## src/rtl/rx_uart.sv

```systemverilog
`default_nettype none
// ============================================================================
//  Module      : rx_uart
//  Description : Oversampled UART receiver with a one-hot FSM, a two-flop input
//                synchronizer, framing-error and overrun reporting.
//  Revision    : 1.0 - initial release
// ============================================================================
module rx_uart #(
    parameter int N_DATA      = 8,
    parameter int NB_STATE    = 4,
    parameter int DATA_TICKS  = 15,
    parameter int START_TICKS = 7
) (
    input  logic              clock,
    input  logic              reset,
    input  logic              rx,
    input  logic              s_tick,
    input  logic              rd_ack,
    output logic [N_DATA-1:0] dout,
    output logic              dout_valid,
    output logic              rx_done_tick,
    output logic              frame_error,
    output logic              overrun
);

    localparam int                 c_BIT_W    = (N_DATA > 1) ? $clog2(N_DATA) : 1;
    localparam logic [3:0]         c_START_T  = 4'(START_TICKS);
    localparam logic [3:0]         c_DATA_T   = 4'(DATA_TICKS);
    localparam logic [c_BIT_W-1:0] c_LAST_BIT = c_BIT_W'(N_DATA - 1);

    typedef enum logic [NB_STATE-1:0] {
        IDLE  = NB_STATE'(1),
        START = NB_STATE'(2),
        DATA  = NB_STATE'(4),
        STOP  = NB_STATE'(8)
    } state_t;

    logic               r_rx_meta;
    logic               r_rx_s;
    state_t             r_state;
    state_t             w_state_next;
    logic [3:0]         r_tick_cnt;
    logic [3:0]         w_tick_cnt_next;
    logic [c_BIT_W-1:0] r_bit_cnt;
    logic [c_BIT_W-1:0] w_bit_cnt_next;
    logic [N_DATA-1:0]  r_shift;
    logic [N_DATA-1:0]  w_shift_next;
    logic               r_wait_high;
    logic               w_wait_high_next;
    logic               w_good_stop;
    logic               w_bad_stop;
    logic [N_DATA-1:0]  r_dout;
    logic               r_dout_valid;
    logic               r_done;
    logic               r_ferr;
    logic               r_overrun;

    always_ff @(posedge clock) begin
        if (reset) begin
            r_rx_meta <= 1'b1;
            r_rx_s    <= 1'b1;
        end else begin
            r_rx_meta <= rx;
            r_rx_s    <= r_rx_meta;
        end
    end

    always_ff @(posedge clock) begin
        if (reset) begin
            r_state     <= IDLE;
            r_tick_cnt  <= '0;
            r_bit_cnt   <= '0;
            r_shift     <= '0;
            r_wait_high <= 1'b0;
        end else begin
            r_state     <= w_state_next;
            r_tick_cnt  <= w_tick_cnt_next;
            r_bit_cnt   <= w_bit_cnt_next;
            r_shift     <= w_shift_next;
            r_wait_high <= w_wait_high_next;
        end
    end

    always_comb begin
        w_state_next     = r_state;
        w_tick_cnt_next  = r_tick_cnt;
        w_bit_cnt_next   = r_bit_cnt;
        w_shift_next     = r_shift;
        // After a framing error the line must be seen high before re-arming.
        w_wait_high_next = r_wait_high & ~r_rx_s;
        w_good_stop      = 1'b0;
        w_bad_stop       = 1'b0;
        case (r_state)
            IDLE: begin
                if (s_tick && !r_rx_s && !r_wait_high) begin
                    w_state_next    = START;
                    w_tick_cnt_next = '0;
                end
            end
            START: begin
                if (s_tick) begin
                    if (r_tick_cnt == c_START_T) begin
                        if (!r_rx_s) begin
                            w_state_next    = DATA;
                            w_tick_cnt_next = '0;
                            w_bit_cnt_next  = '0;
                        end else begin
                            w_state_next = IDLE;
                        end
                    end else begin
                        w_tick_cnt_next = r_tick_cnt + 4'd1;
                    end
                end
            end
            DATA: begin
                if (s_tick) begin
                    if (r_tick_cnt == c_DATA_T) begin
                        w_tick_cnt_next = '0;
                        w_shift_next    = {r_rx_s, r_shift[N_DATA-1:1]};
                        if (r_bit_cnt == c_LAST_BIT) begin
                            w_state_next   = STOP;
                            w_bit_cnt_next = '0;
                        end else begin
                            w_bit_cnt_next = r_bit_cnt + 1'b1;
                        end
                    end else begin
                        w_tick_cnt_next = r_tick_cnt + 4'd1;
                    end
                end
            end
            STOP: begin
                if (s_tick) begin
                    if (r_tick_cnt == c_DATA_T) begin
                        w_state_next    = IDLE;
                        w_tick_cnt_next = '0;
                        if (r_rx_s) begin
                            w_good_stop = 1'b1;
                        end else begin
                            w_bad_stop       = 1'b1;
                            w_wait_high_next = 1'b1;
                        end
                    end else begin
                        w_tick_cnt_next = r_tick_cnt + 4'd1;
                    end
                end
            end
            default: w_state_next = IDLE;
        endcase
    end

    always_ff @(posedge clock) begin
        if (reset) begin
            r_dout       <= '0;
            r_dout_valid <= 1'b0;
            r_done       <= 1'b0;
            r_ferr       <= 1'b0;
            r_overrun    <= 1'b0;
        end else begin
            r_done <= w_good_stop;
            r_ferr <= w_bad_stop;
            // A completing frame takes priority over a simultaneous acknowledge.
            if (w_good_stop) begin
                r_dout       <= r_shift;
                r_dout_valid <= 1'b1;
            end else if (rd_ack) begin
                r_dout_valid <= 1'b0;
            end
            if (rd_ack) begin
                r_overrun <= 1'b0;
            end else if (w_good_stop && r_dout_valid) begin
                r_overrun <= 1'b1;
            end
        end
    end

    assign dout         = r_dout;
    assign dout_valid   = r_dout_valid;
    assign rx_done_tick = r_done;
    assign frame_error  = r_ferr;
    assign overrun      = r_overrun;

endmodule
`default_nettype wire

```

## config.mk

```make
export PLATFORM = asap7
export DESIGN_NAME = rx_uart
export DESIGN_NICKNAME = d
export VERILOG_FILES = /design/src/rtl/rx_uart.sv
export SDC_FILE = /design/constraint.sdc
export NUM_CORES = 1
export LEC_CHECK = 0
export CAP_MARGIN = 20
export CELL_PAD_IN_SITES_DETAIL_PLACEMENT = 1
export CELL_PAD_IN_SITES_GLOBAL_PLACEMENT = 1
export CORE_ASPECT_RATIO = 1.5
export CORE_MARGIN = 1.2
export CORE_UTILIZATION = 25
export CORNER = WC
export CTS_BUF_LIST = BUFx16f_ASAP7_75t_R
export CTS_CLUSTER_SIZE = 30
export DETAILED_ROUTE_END_ITERATION = 10
export DONT_BUFFER_PORTS = 1
export GPL_ROUTABILITY_DRIVEN = 1
export PLACE_DENSITY_LB_ADDON = 0.1
export SYNTH_ARGS = -nofsm -noshare
export SYNTH_HDL_FRONTEND = slang
export SYNTH_SLANG_ARGS = --single-unit
export TNS_END_PERCENT = 30
```

## constraint.sdc

```tcl
# times in ps, capacitances in fF
create_clock -name clock -period 1261 [get_ports clock]
set_input_delay 63.05 -clock clock [delete_from_list [all_inputs] [get_ports clock]]
set_output_delay 63.05 -clock clock [all_outputs]
set_load 1 [all_outputs]
```

After elaboration in Yosys (flattened, before gate mapping)

Index checks and enable logic that the tools add are counted.

$add $sub $neg: 2
Equal/unequal tests: 18
Multiplexer cells: 35
Bitwise operators: 5
Reductions and logical operators: 15

Operators with widths:

| kind                  | number |
|---|---|
| $mux W4               | 14 |
| $mux W3               | 7 |
| $ne A2 B2 Y1 const B  | 9 |
| $pmux W4 S4           | 1 |
| $pmux W4 S3           | 1 |
| $mux W1               | 11 |
| $eq A4 B3 Y1 const B  | 2 |
| $eq A4 B4 Y1 const B  | 2 |
| $reduce_and A8 Y1     | 1 |
| $pmux W3 S2           | 1 |
| $reduce_and A6 Y1     | 1 |
| $reduce_and A5 Y1     | 1 |
| $add A4 B1 Y4 const B | 1 |
| $eq A4 B1 Y1 const B  | 1 |
| $eq A4 B2 Y1 const B  | 1 |
| $not A1 Y1            | 4 |
| $reduce_bool A2 Y1    | 2 |
| $reduce_or A2 Y1      | 2 |
| $reduce_or A4 Y1      | 1 |
| $add A3 B1 Y3 const B | 1 |
| $eq A3 B3 Y1 const B  | 1 |
| $logic_and A1 B1 Y1   | 3 |
| $ne A3 B3 Y1 const B  | 1 |
| $reduce_and A3 Y1     | 1 |
| other kinds (4)       | 5 |

Register bits after elaboration: 34
Input bits: 5
Word-level logic and storage cells: 87

Longest topological paths before layout

Gate-level depths: netlist of the first run.

Depth in word-level cells: 6
Depth in mapped cells: 9

Least setup slack after synthesis of the first run

No wires, ideal clock.

Path kind: reg-to-reg
Start: reg r_tick_cnt[0]
End: reg r_overrun, in the netlist overrun
Library setup time: 29.1 ps
Data arrival time: 426.2 ps
Required time: 1231.9 ps
Setup slack: 805.7 ps
Cell stages (with the launch flop): 7
Period minus slack after synthesis: 455.3 ps
Path through: DFFHQNx1 OR4x1 OR5x2 NOR2x2 BUFx6f AO21x1 AND3x2

Word-level cells in the longest chain between the ends: 5

Ends and longest elaborated chain:

| item                   | line | source |
|---|---|---|
| from (decl)            | 42   | `logic [3:0] r_tick_cnt;` |
| from (signal assigned) | 77   | `r_tick_cnt <= w_tick_cnt_next;` |
| $eq A4 B4 Y1           | 133  | `if (r_tick_cnt == c_DATA_T) begin` |
| $mux W1                | 133  |  |
| $mux W1                | 132  | `if (s_tick) begin` |
| $mux W1                | 93   | `case (r_state)` |
| $logic_and A1 B1 Y1    | 170  | `end else if (w_good_stop && r_dout_valid) begin` |
| to (signal assigned)   | 157  | `r_overrun <= 1'b0;` |
| to (signal assigned)   | 169  | `r_overrun <= 1'b0;` |
| to (signal assigned)   | 171  | `r_overrun <= 1'b1;` |
| to (decl)              | 56   | `logic r_overrun;` |

Every way passes these cells.
A chain may end at the register's enable or synchronous reset.

Final worst setup path of the first run

Same ends and word-level chain as after synthesis.

==> results.txt, run 1 <==
status = finished clean
CTS tree = built
HPWL Detailed = 430 µm
crit share post-route = 37.3%
Site Rows = 46
# fillers = 550
H-tree depth = 2
Final Hold Fails = 0
Maximum Capacitance Violations = 0
Seq/Total Area, Yosys = 36.4%
RSZ-0062 raised after global routing = false
Synth top cells by count = 34 x DFFHQNx1, 31 x INVx1, 21 x BUFx2, 21 x NAND2x1, 19 x OA211x2
fmax = 2130 MHz
Worst EP required = 1295 ps
share of Yosys cell area claimed by the top area cell type = 36.4%
global-route wire length before repair = 892 µm
worst min path class = primary input to flip-flop
Post-Syn Instances = 223
Final Instance Area = 29.0 µm²
Avg Cell Area, Syn = 0.122 µm²
Tmin final = 470 ps
WL/cell = 1.96 µm
# DRC = 0
Yosys cell types = 35
Leak = 345 nW
initial core utilization = 25.9%
largest net degree at the start of global routing = 28
First-pass DRT Iterations = 2
Clock Tree Root = BUFx16f
worst-skew pair later-pin latency = 55 ps
DR iter-0 viols = 39
Synth Register Bits = 34
flop-to-flop setup slack = 791 ps
post-synth top area cell = DFFHQNx1
worst setup path class = flip-flop to flip-flop
DR vias = 1723
warning count from the yosys run = 1
Max Fanout on Critical Path = 16
routability cong. = 0.518
diode count = 0
die width = 10.9 µm
vias in the first global route = 1702
num ports = 17
Layout Cells excl Fill = 294
Num Clock Sinks = 34
syn nets = 228
Area contributors post-synth = DFFHQNx1 36%, OA211x2 8.1%, NAND2x1 6.7%
asr flop ratio synth = 0%
CP arrival = 504 ps
Final TNS setup = 0 ps
Synth Flop Type = DFFHQNx1
share of layout cells above drive strength 1 = 24.8%
worst clock skew = 2.75 ps
Power Density = 2660 nW/µm²
DRT antenna net count = 0
post_cts resized = 0
Worst Setup Start Kind = flip-flop
Die ar. = 166 µm²
Peak VDD IR = 0.544 mV
final wirelength = 575 µm
final setup vio count = 0
synthesis-to-finish area growth = 6.43%
placed cell areas = 27.1 µm²
Tot GR Track Use = 4.37%
final slew viol count = 0
most common cell in the synthesized netlist = DFFHQNx1
Setup Fix Bufs, Post-CTS = 0
Worst Tran Pin Value = 143 ps
Die Y = 15.2 µm
# port buffers = 0
number of vias per cell = 5.86
critical path capture point type = flip-flop
Slew Limit Headroom = 55.5%
Clock Path Buffers = 2
grt total ovfl = 0
core box area = 105 µm²
placed cell count = 285
clock-pin transition on the worst setup and hold timing paths = 14 ps
cts bufs inserted = 5
cell area after synthesis = 27.2 µm²
Final nets = 206
[registers in the layout, indices dropped and copies added, names as in the netlist]
| name | cells |
|---|---|
| dout | 8 |
| r_shift | 8 |
| r_state | 4 |
| r_tick_cnt | 4 |
| r_bit_cnt | 3 |
| dout_valid | 1 |
| frame_error | 1 |
| overrun | 1 |
| r_rx_meta | 1 |
| r_rx_s | 1 |
| r_wait_high | 1 |
| rx_done_tick | 1 |
[kinds of logic after synthesis]
logic type | count (synthesis) | synth area share, %
buf+inv | 63 | 15.7
flops | 34 | 36.4
compound gates | 42 | 17.8
xor+xnor | 1 | 0.589
simple gates | 83 | 29.5
[critical path, stage by stage (launching register included)]
cell,delay (ps)
DFFHQNx1,109
OR4x1,80
OR5x2,112
NOR2x2,60
AO21x1,45
AND3x2,41
[routing by layer]
metal	part of all wire (%)	GRT usage (%)	wire, µm
M2	35	7.28	199
M3	57	10.5	326
M4	5.7	1.62	33
M5	2.6	1.48	15
M6	0	0	0
M7	0	0	0
[placed cells by master, fill, tap and decap left out, types with 3 or more instances in the layout]
cell	synthesis	layout
AND3x1	9	9
OA211x2	19	19
NAND2x1	21	21
INVx1	31	32
NOR2x1	6	6
OR4x1	8	8
AO21x1	10	10
AND4x1	4	4
BUFx16f	0	5
AND5x1	4	4
NAND3x1	3	3
DFFHQNx1	34	34
OR3x1	10	10
AOI21x1	3	3
AND2x2	9	9
[layout make-up]
cell class              count  area [µm²]  share of cell area, %
repair buffers              2       0.146                  0.503
well taps                  92        2.68                   9.26
multi-input cells         126        13.0                   45.0
flip-flops and latches     34        9.91                   34.2
clock buffers               5        1.60                   5.53
clock inverters             3       0.160                  0.553
inverters                  32        1.43                   4.93
[power breakdown]
group | internal, mW | switching, mW | leakage, nW
sequential | 0.0268 | 0.00182 | 87.8
clock | 0.0217 | 0.0106 | 37.1
combinational | 0.00695 | 0.00887 | 220
total | 0.0555 | 0.0213 | 345
[final timing paths]
kind / start / end / cells past startpoint
setup / recovery: r_tick_cnt[0] / overrun / 5
hold reg to reg: r_rx_meta / r_rx_s / 1
setup reg to reg: r_tick_cnt[0] / overrun / 5
hold / removal: reset / r_wait_high / 1
[metrics by stage]
| stage | total power [mW] | util [%] | setup slack, ps | hold slack [ps] |
|---|---|---|---|---|
| after floorplan | 0.0453 | - | 806 | 67.4 |
| after global placement | 0.0453 | 25.8 | 792 | 57.5 |
| after detailed placement | 0.0451 | 25.8 | 786 | 58.0 |
| after CTS | 0.0778 | 27.5 | 791 | 0.738 |
| after global routing | 0.0793 | 27.5 | 776 | 1.83 |
| final | 0.0772 | 27.5 | 791 | 3.33 |
[what timing repair did]
| action | 4_1_cts | 5_1_grt |
|---|---|---|
| endpoints found under the hold margin | 2 | 0 |
| hold buffers | 1 | 0 |
| endpoints found under the setup margin | 0 | 0 |
No activity file was read; power rests on OpenSTA's default activity.
==> run 2: changes to the inputs <==
- clock period: 1261 -> 460 ps (I/O delays scaled with it)
==> results.txt, run 2 (synthesis gave the netlist of run 1 again) <==
# DRC = 0
Gate power share = 23.3%
HPWL Detailed = 433 µm
DR vias = 1799
Worst Tran Pin Value = 149 ps
# port buffers = 0
grt total ovfl = 0
diode count = 0
worst clock skew = 2.74 ps
Final Instance Area = 30.2 µm²
First-pass DRT Iterations = 4
synthesis-to-finish area growth = 10.9%
Worst EP required = 492 ps
Worst Setup Start Kind = flip-flop
Tmin final = 439 ps
Maximum Capacitance Violations = 0
largest net degree at the start of global routing = 25
placed cell count = 300
Seq pwr share = 36.0%
CTS tree = built
most frequent cells in the layout = 34 x DFFHQNx1, 31 x INVx1, 21 x NAND2x1, 19 x OA211x2, 18 x BUFx2
Worst Reg-to-Reg Cells = 5
Clock Path Buffers = 2
Site Rows = 46
num ports = 17
Leak = 374 nW
Peak VDD IR = 1.81 mV
WHS = 5.20 ps
Hold-fix buffers, CTS = 3
Hold Crit Depth = 3
number of vias per cell = 5.82
worst-skew pair later-pin latency = 55 ps
Num Clock Sinks = 34
worst setup path class = flip-flop to flip-flop
status = finished clean
final slew viol count = 0
final setup vio count = 0
initial core utilization = 25.9%
critical path capture point type = flip-flop
Power Density = 7040 nW/µm²
flop-to-flop setup slack = 21 ps
die width = 10.9 µm
crit share post-route = 95.4%
Final TNS setup = 0 ps
H-tree depth = 2
fmax = 2280 MHz
Int Pwr = 0.155 mW
Tot GR Track Use = 4.34%
Worst Min Path Start = rd_ack
vias in the first global route = 1751
RSZ-0062 raised after global routing = false
cts bufs inserted = 5
DR iter-0 viols = 36
final setup margin = 21.3 ps
DRT antenna net count = 0
Layout Cells excl Fill = 309
Die ar. = 166 µm²
CP arrival = 470 ps
WL/cell = 1.85 µm
clock-pin transition on the worst setup and hold timing paths = 14 ps
Final Hold Fails = 0
routability cong. = 0.504
worst min path class = primary input to flip-flop
Sw Pwr = 0.0578 mW
Die Y = 15.2 µm
final wirelength = 572 µm
most common cell after layout, fill and taps aside = DFFHQNx1
Worst Setup SP = r_state[1]
post_cts resized = 0
Slew Limit Headroom = 53.6%
global-route wire length before repair = 890 µm
share of layout cells above drive strength 1 = 30.4%
Final nets = 223
Setup Fix Bufs, Post-CTS = 0
Place WS = 20.5 ps
R2R Path End = r_tick_cnt[1]
reg2reg start = r_state[1]
sw frac = 27.2%
core box area = 105 µm²
hold endpoint = overrun
placed cell areas = 28.3 µm²
Max Fanout on Critical Path = 7
clock group share of total power = 40.7%
Clock Tree Root = BUFx16f
run 2: cell count changes in the layout (fill, tap and decap cells not counted), sizes merged:
cell and delta:
BUF +17, INV -2
run 2: critical path, stage by stage, from the launching register on:
cell and delay (ps):
DFFHQNx1 108, AND2x4 50, AND3x1 53, OR4x1 99, OA211x2 80, OAI22x1 23
run 2: worst max path at each step:
stage / endpoint / slack, ps
floorplan: overrun / 5
global placement: r_tick_cnt[1] / 24
detailed placement: r_tick_cnt[1] / 21
CTS: r_tick_cnt[1] / 20
global route: r_tick_cnt[1] / 4
finish: r_tick_cnt[1] / 21
run 2: layer usage:
layer	vias up	global-route usage [%]	routed length, µm
M7	-	0	0
M6	0	0	0
M5	0	1.41	14
M4	14	1.43	29
M3	66	10.6	330
M2	987	7.34	197
M1	732	-	-
run 2: layout make-up:
cell class              count  area (µm²)
fillers                   586        75.1
flip-flops and latches     34        9.91
clock buffers               5        1.60
well taps                  92        2.68
inverters                  32        1.43
repair buffers             19        1.46
clock inverters             1      0.0583
multi-input cells         126        13.0
run 2: power groups by stage:
stage	logic [mW]	clock network [mW]	registers [mW]
finish	0.0496	0.0866	0.0766
global route	0.0523	0.0900	0.0768
CTS	0.0499	0.0882	0.0766
detailed placement	0.0489	0	0.0782
global placement	0.0489	0	0.0780
floorplan	0.0469	0	0.0766
run 2: metrics by stage:
step	power (mW)	util, %
floorplan	0.124	-
global placement	0.127	26.9
detailed placement	0.127	26.9
CTS	0.215	28.7
global route	0.219	28.7
finish	0.213	28.7
==> run 3: changes to the inputs <==
- BUFFER_PORTS_ARGS: not set -> -buffer_cell BUFx2_ASAP7_75t_R
- CORE_ASPECT_RATIO: 1.5 -> 1.75
- DONT_BUFFER_PORTS: 1 -> not set
- MAX_ROUTING_LAYER: not set -> M5
==> results.txt, run 3 (synthesis gave the netlist of run 1 again) <==
CTS tree = built
clock-pin transition on the worst setup and hold timing paths = 14 ps
grt total ovfl = 0
Power Density = 6890 nW/µm²
DRT antenna net count = 0
DR iter-0 viols = 27
final wirelength = 588 µm
Clock Tree Root = BUFx16f
slowest stage cell, crit path = DFFHQNx1
H-tree depth = 2
HPWL Detailed = 466 µm
diode count = 0
post_cts resized = 0
largest net degree at the start of global routing = 24
DR vias = 1796
Hold-fix buffers, CTS = 0
initial core utilization = 25.8%
synthesis-to-finish area growth = 15.4%
Layout Cells excl Fill = 331
slowest stage delay, CP = 108 ps
routability cong. = 0.533
Hold Crit Depth = 3
Final Hold Fails = 0
worst min path class = primary input to flip-flop
Die ar. = 167 µm²
placed cell count = 323
most frequent cells in the layout = 34 x DFFHQNx1, 32 x INVx1, 29 x BUFx2, 21 x NAND2x1, 19 x OA211x2
Site Rows = 50
core box area = 106 µm²
CP arrival = 465 ps
Setup Fix Bufs, Post-CTS = 0
Final TNS setup = 0 ps
First-pass DRT Iterations = 2
Die Y = 16.2 µm
Power Total = 0.217 mW
number of vias per cell = 5.43
hold endpoint = overrun
Worst Tran Pin Value = 141 ps
WL M4 = 18 µm
Slew Limit Headroom = 55.9%
Leak = 403 nW
reg2reg start = r_state[2]
share of layout cells above drive strength 1 = 34.2%
num ports = 17
status = finished clean
global-route wire length before repair = 897 µm
wire length on M3 = 329 µm
final setup vio count = 0
final slew viol count = 0
Tot GR Track Use = 5.71%
Maximum Capacitance Violations = 0
crit path buf inv count = 0
Worst path top cell family by delay = simple AND/OR/NAND/NOR gates
Worst EP required = 492 ps
RSZ-0062 raised after global routing = false
worst clock skew = 3.02 ps
die width = 10.3 µm
worst setup path class = flip-flop to flip-flop
vias in the first global route = 1716
Worst Min Path Start = rd_ack
fmax = 2310 MHz
Worst Setup Start Kind = flip-flop
crit share post-route = 93.9%
Clock Path Buffers = 2
cts bufs inserted = 5
critical path capture point type = flip-flop
flop-to-flop setup slack = 28 ps
Final nets = 235
most common cell after layout, fill and taps aside = DFFHQNx1
Worst Reg-to-Reg Cells = 5
# DRC = 0
# port buffers = 16
crit-path cells = AND2x2 > AND3x1 > OR4x1 > OA211x2 > OAI22x1
Num Clock Sinks = 34
Max Fanout on Critical Path = 7
M2 WL = 217 µm
Tmin final = 432 ps
worst-skew pair later-pin latency = 55 ps
Peak VDD IR = 1.77 mV
WL/cell = 1.78 µm
R2R Path End = r_tick_cnt[1]
## run 3: changes by cell type in the layout (fill, tap and decap cells not counted), sizes merged
cell,previous run,this run
BUF,24,36
INV,33,35
## run 3: worst max-delay path by stage
stage          cells after the start           from  slack [ps]             to
5_1_grt                            5     r_state[2]          14  r_tick_cnt[1]
3_5_place_dp                       5     r_state[2]          25  r_tick_cnt[1]
6_report                           5     r_state[2]          28  r_tick_cnt[1]
2_1_floorplan                      6  r_tick_cnt[0]           5        overrun
4_1_cts                            5  r_tick_cnt[0]          24        dout[5]
3_3_place_gp                       5     r_state[1]          19  r_tick_cnt[1]
## run 3: per-stage QoR
stage / utilization (%) / hold slack, ps / area, µm² / setup WS [ps]
detailed placement: 28.1 / 62.3 / 29.7 / 24.7
global placement: 28.1 / 63.1 / 29.7 / 19.3
CTS: 29.7 / 1.54 / 31.4 / 24.5
finish: 29.7 / 2.91 / 31.4 / 27.9
global route: 29.7 / 3.61 / 31.4 / 14.1
floorplan: - / 34.1 / 27.2 / 4.68
## run 3: area by class of cell
type | count | area [µm²]
fillers | 611 | 74.3
multi-input cells | 126 | 13.0
flip-flops and latches | 34 | 9.91
well taps | 100 | 2.92
repair buffers | 31 | 2.35
clock buffers | 5 | 1.60
inverters | 32 | 1.43
clock inverters | 3 | 0.160
## run 3: routing by layer
| layer | vias up | track usage [%] | part of all wire, % |
|---|---|---|---|
| M2 | 969 | 7.89 | 37 |
| M5 | 0 | 1.95 | 3.9 |
| M7 | - | - | 0 |
| M3 | 53 | 10.2 | 56 |
| M4 | 16 | 1.06 | 3.1 |
| M6 | 0 | - | 0 |
| M1 | 758 | - | - |
## run 3: worst reg2reg max path, stage by stage (launching register included)
cell and delay [ps]:
DFFHQNx1 108, AND2x2 58, AND3x1 41, OR4x1 97, OA211x2 82, OAI22x1 22
## run 3: power by group
part           leakage, nW  internal, mW  switching, mW
logic                  278        0.0219         0.0276
clock network         37.1        0.0596         0.0296
registers             87.8        0.0735        0.00384
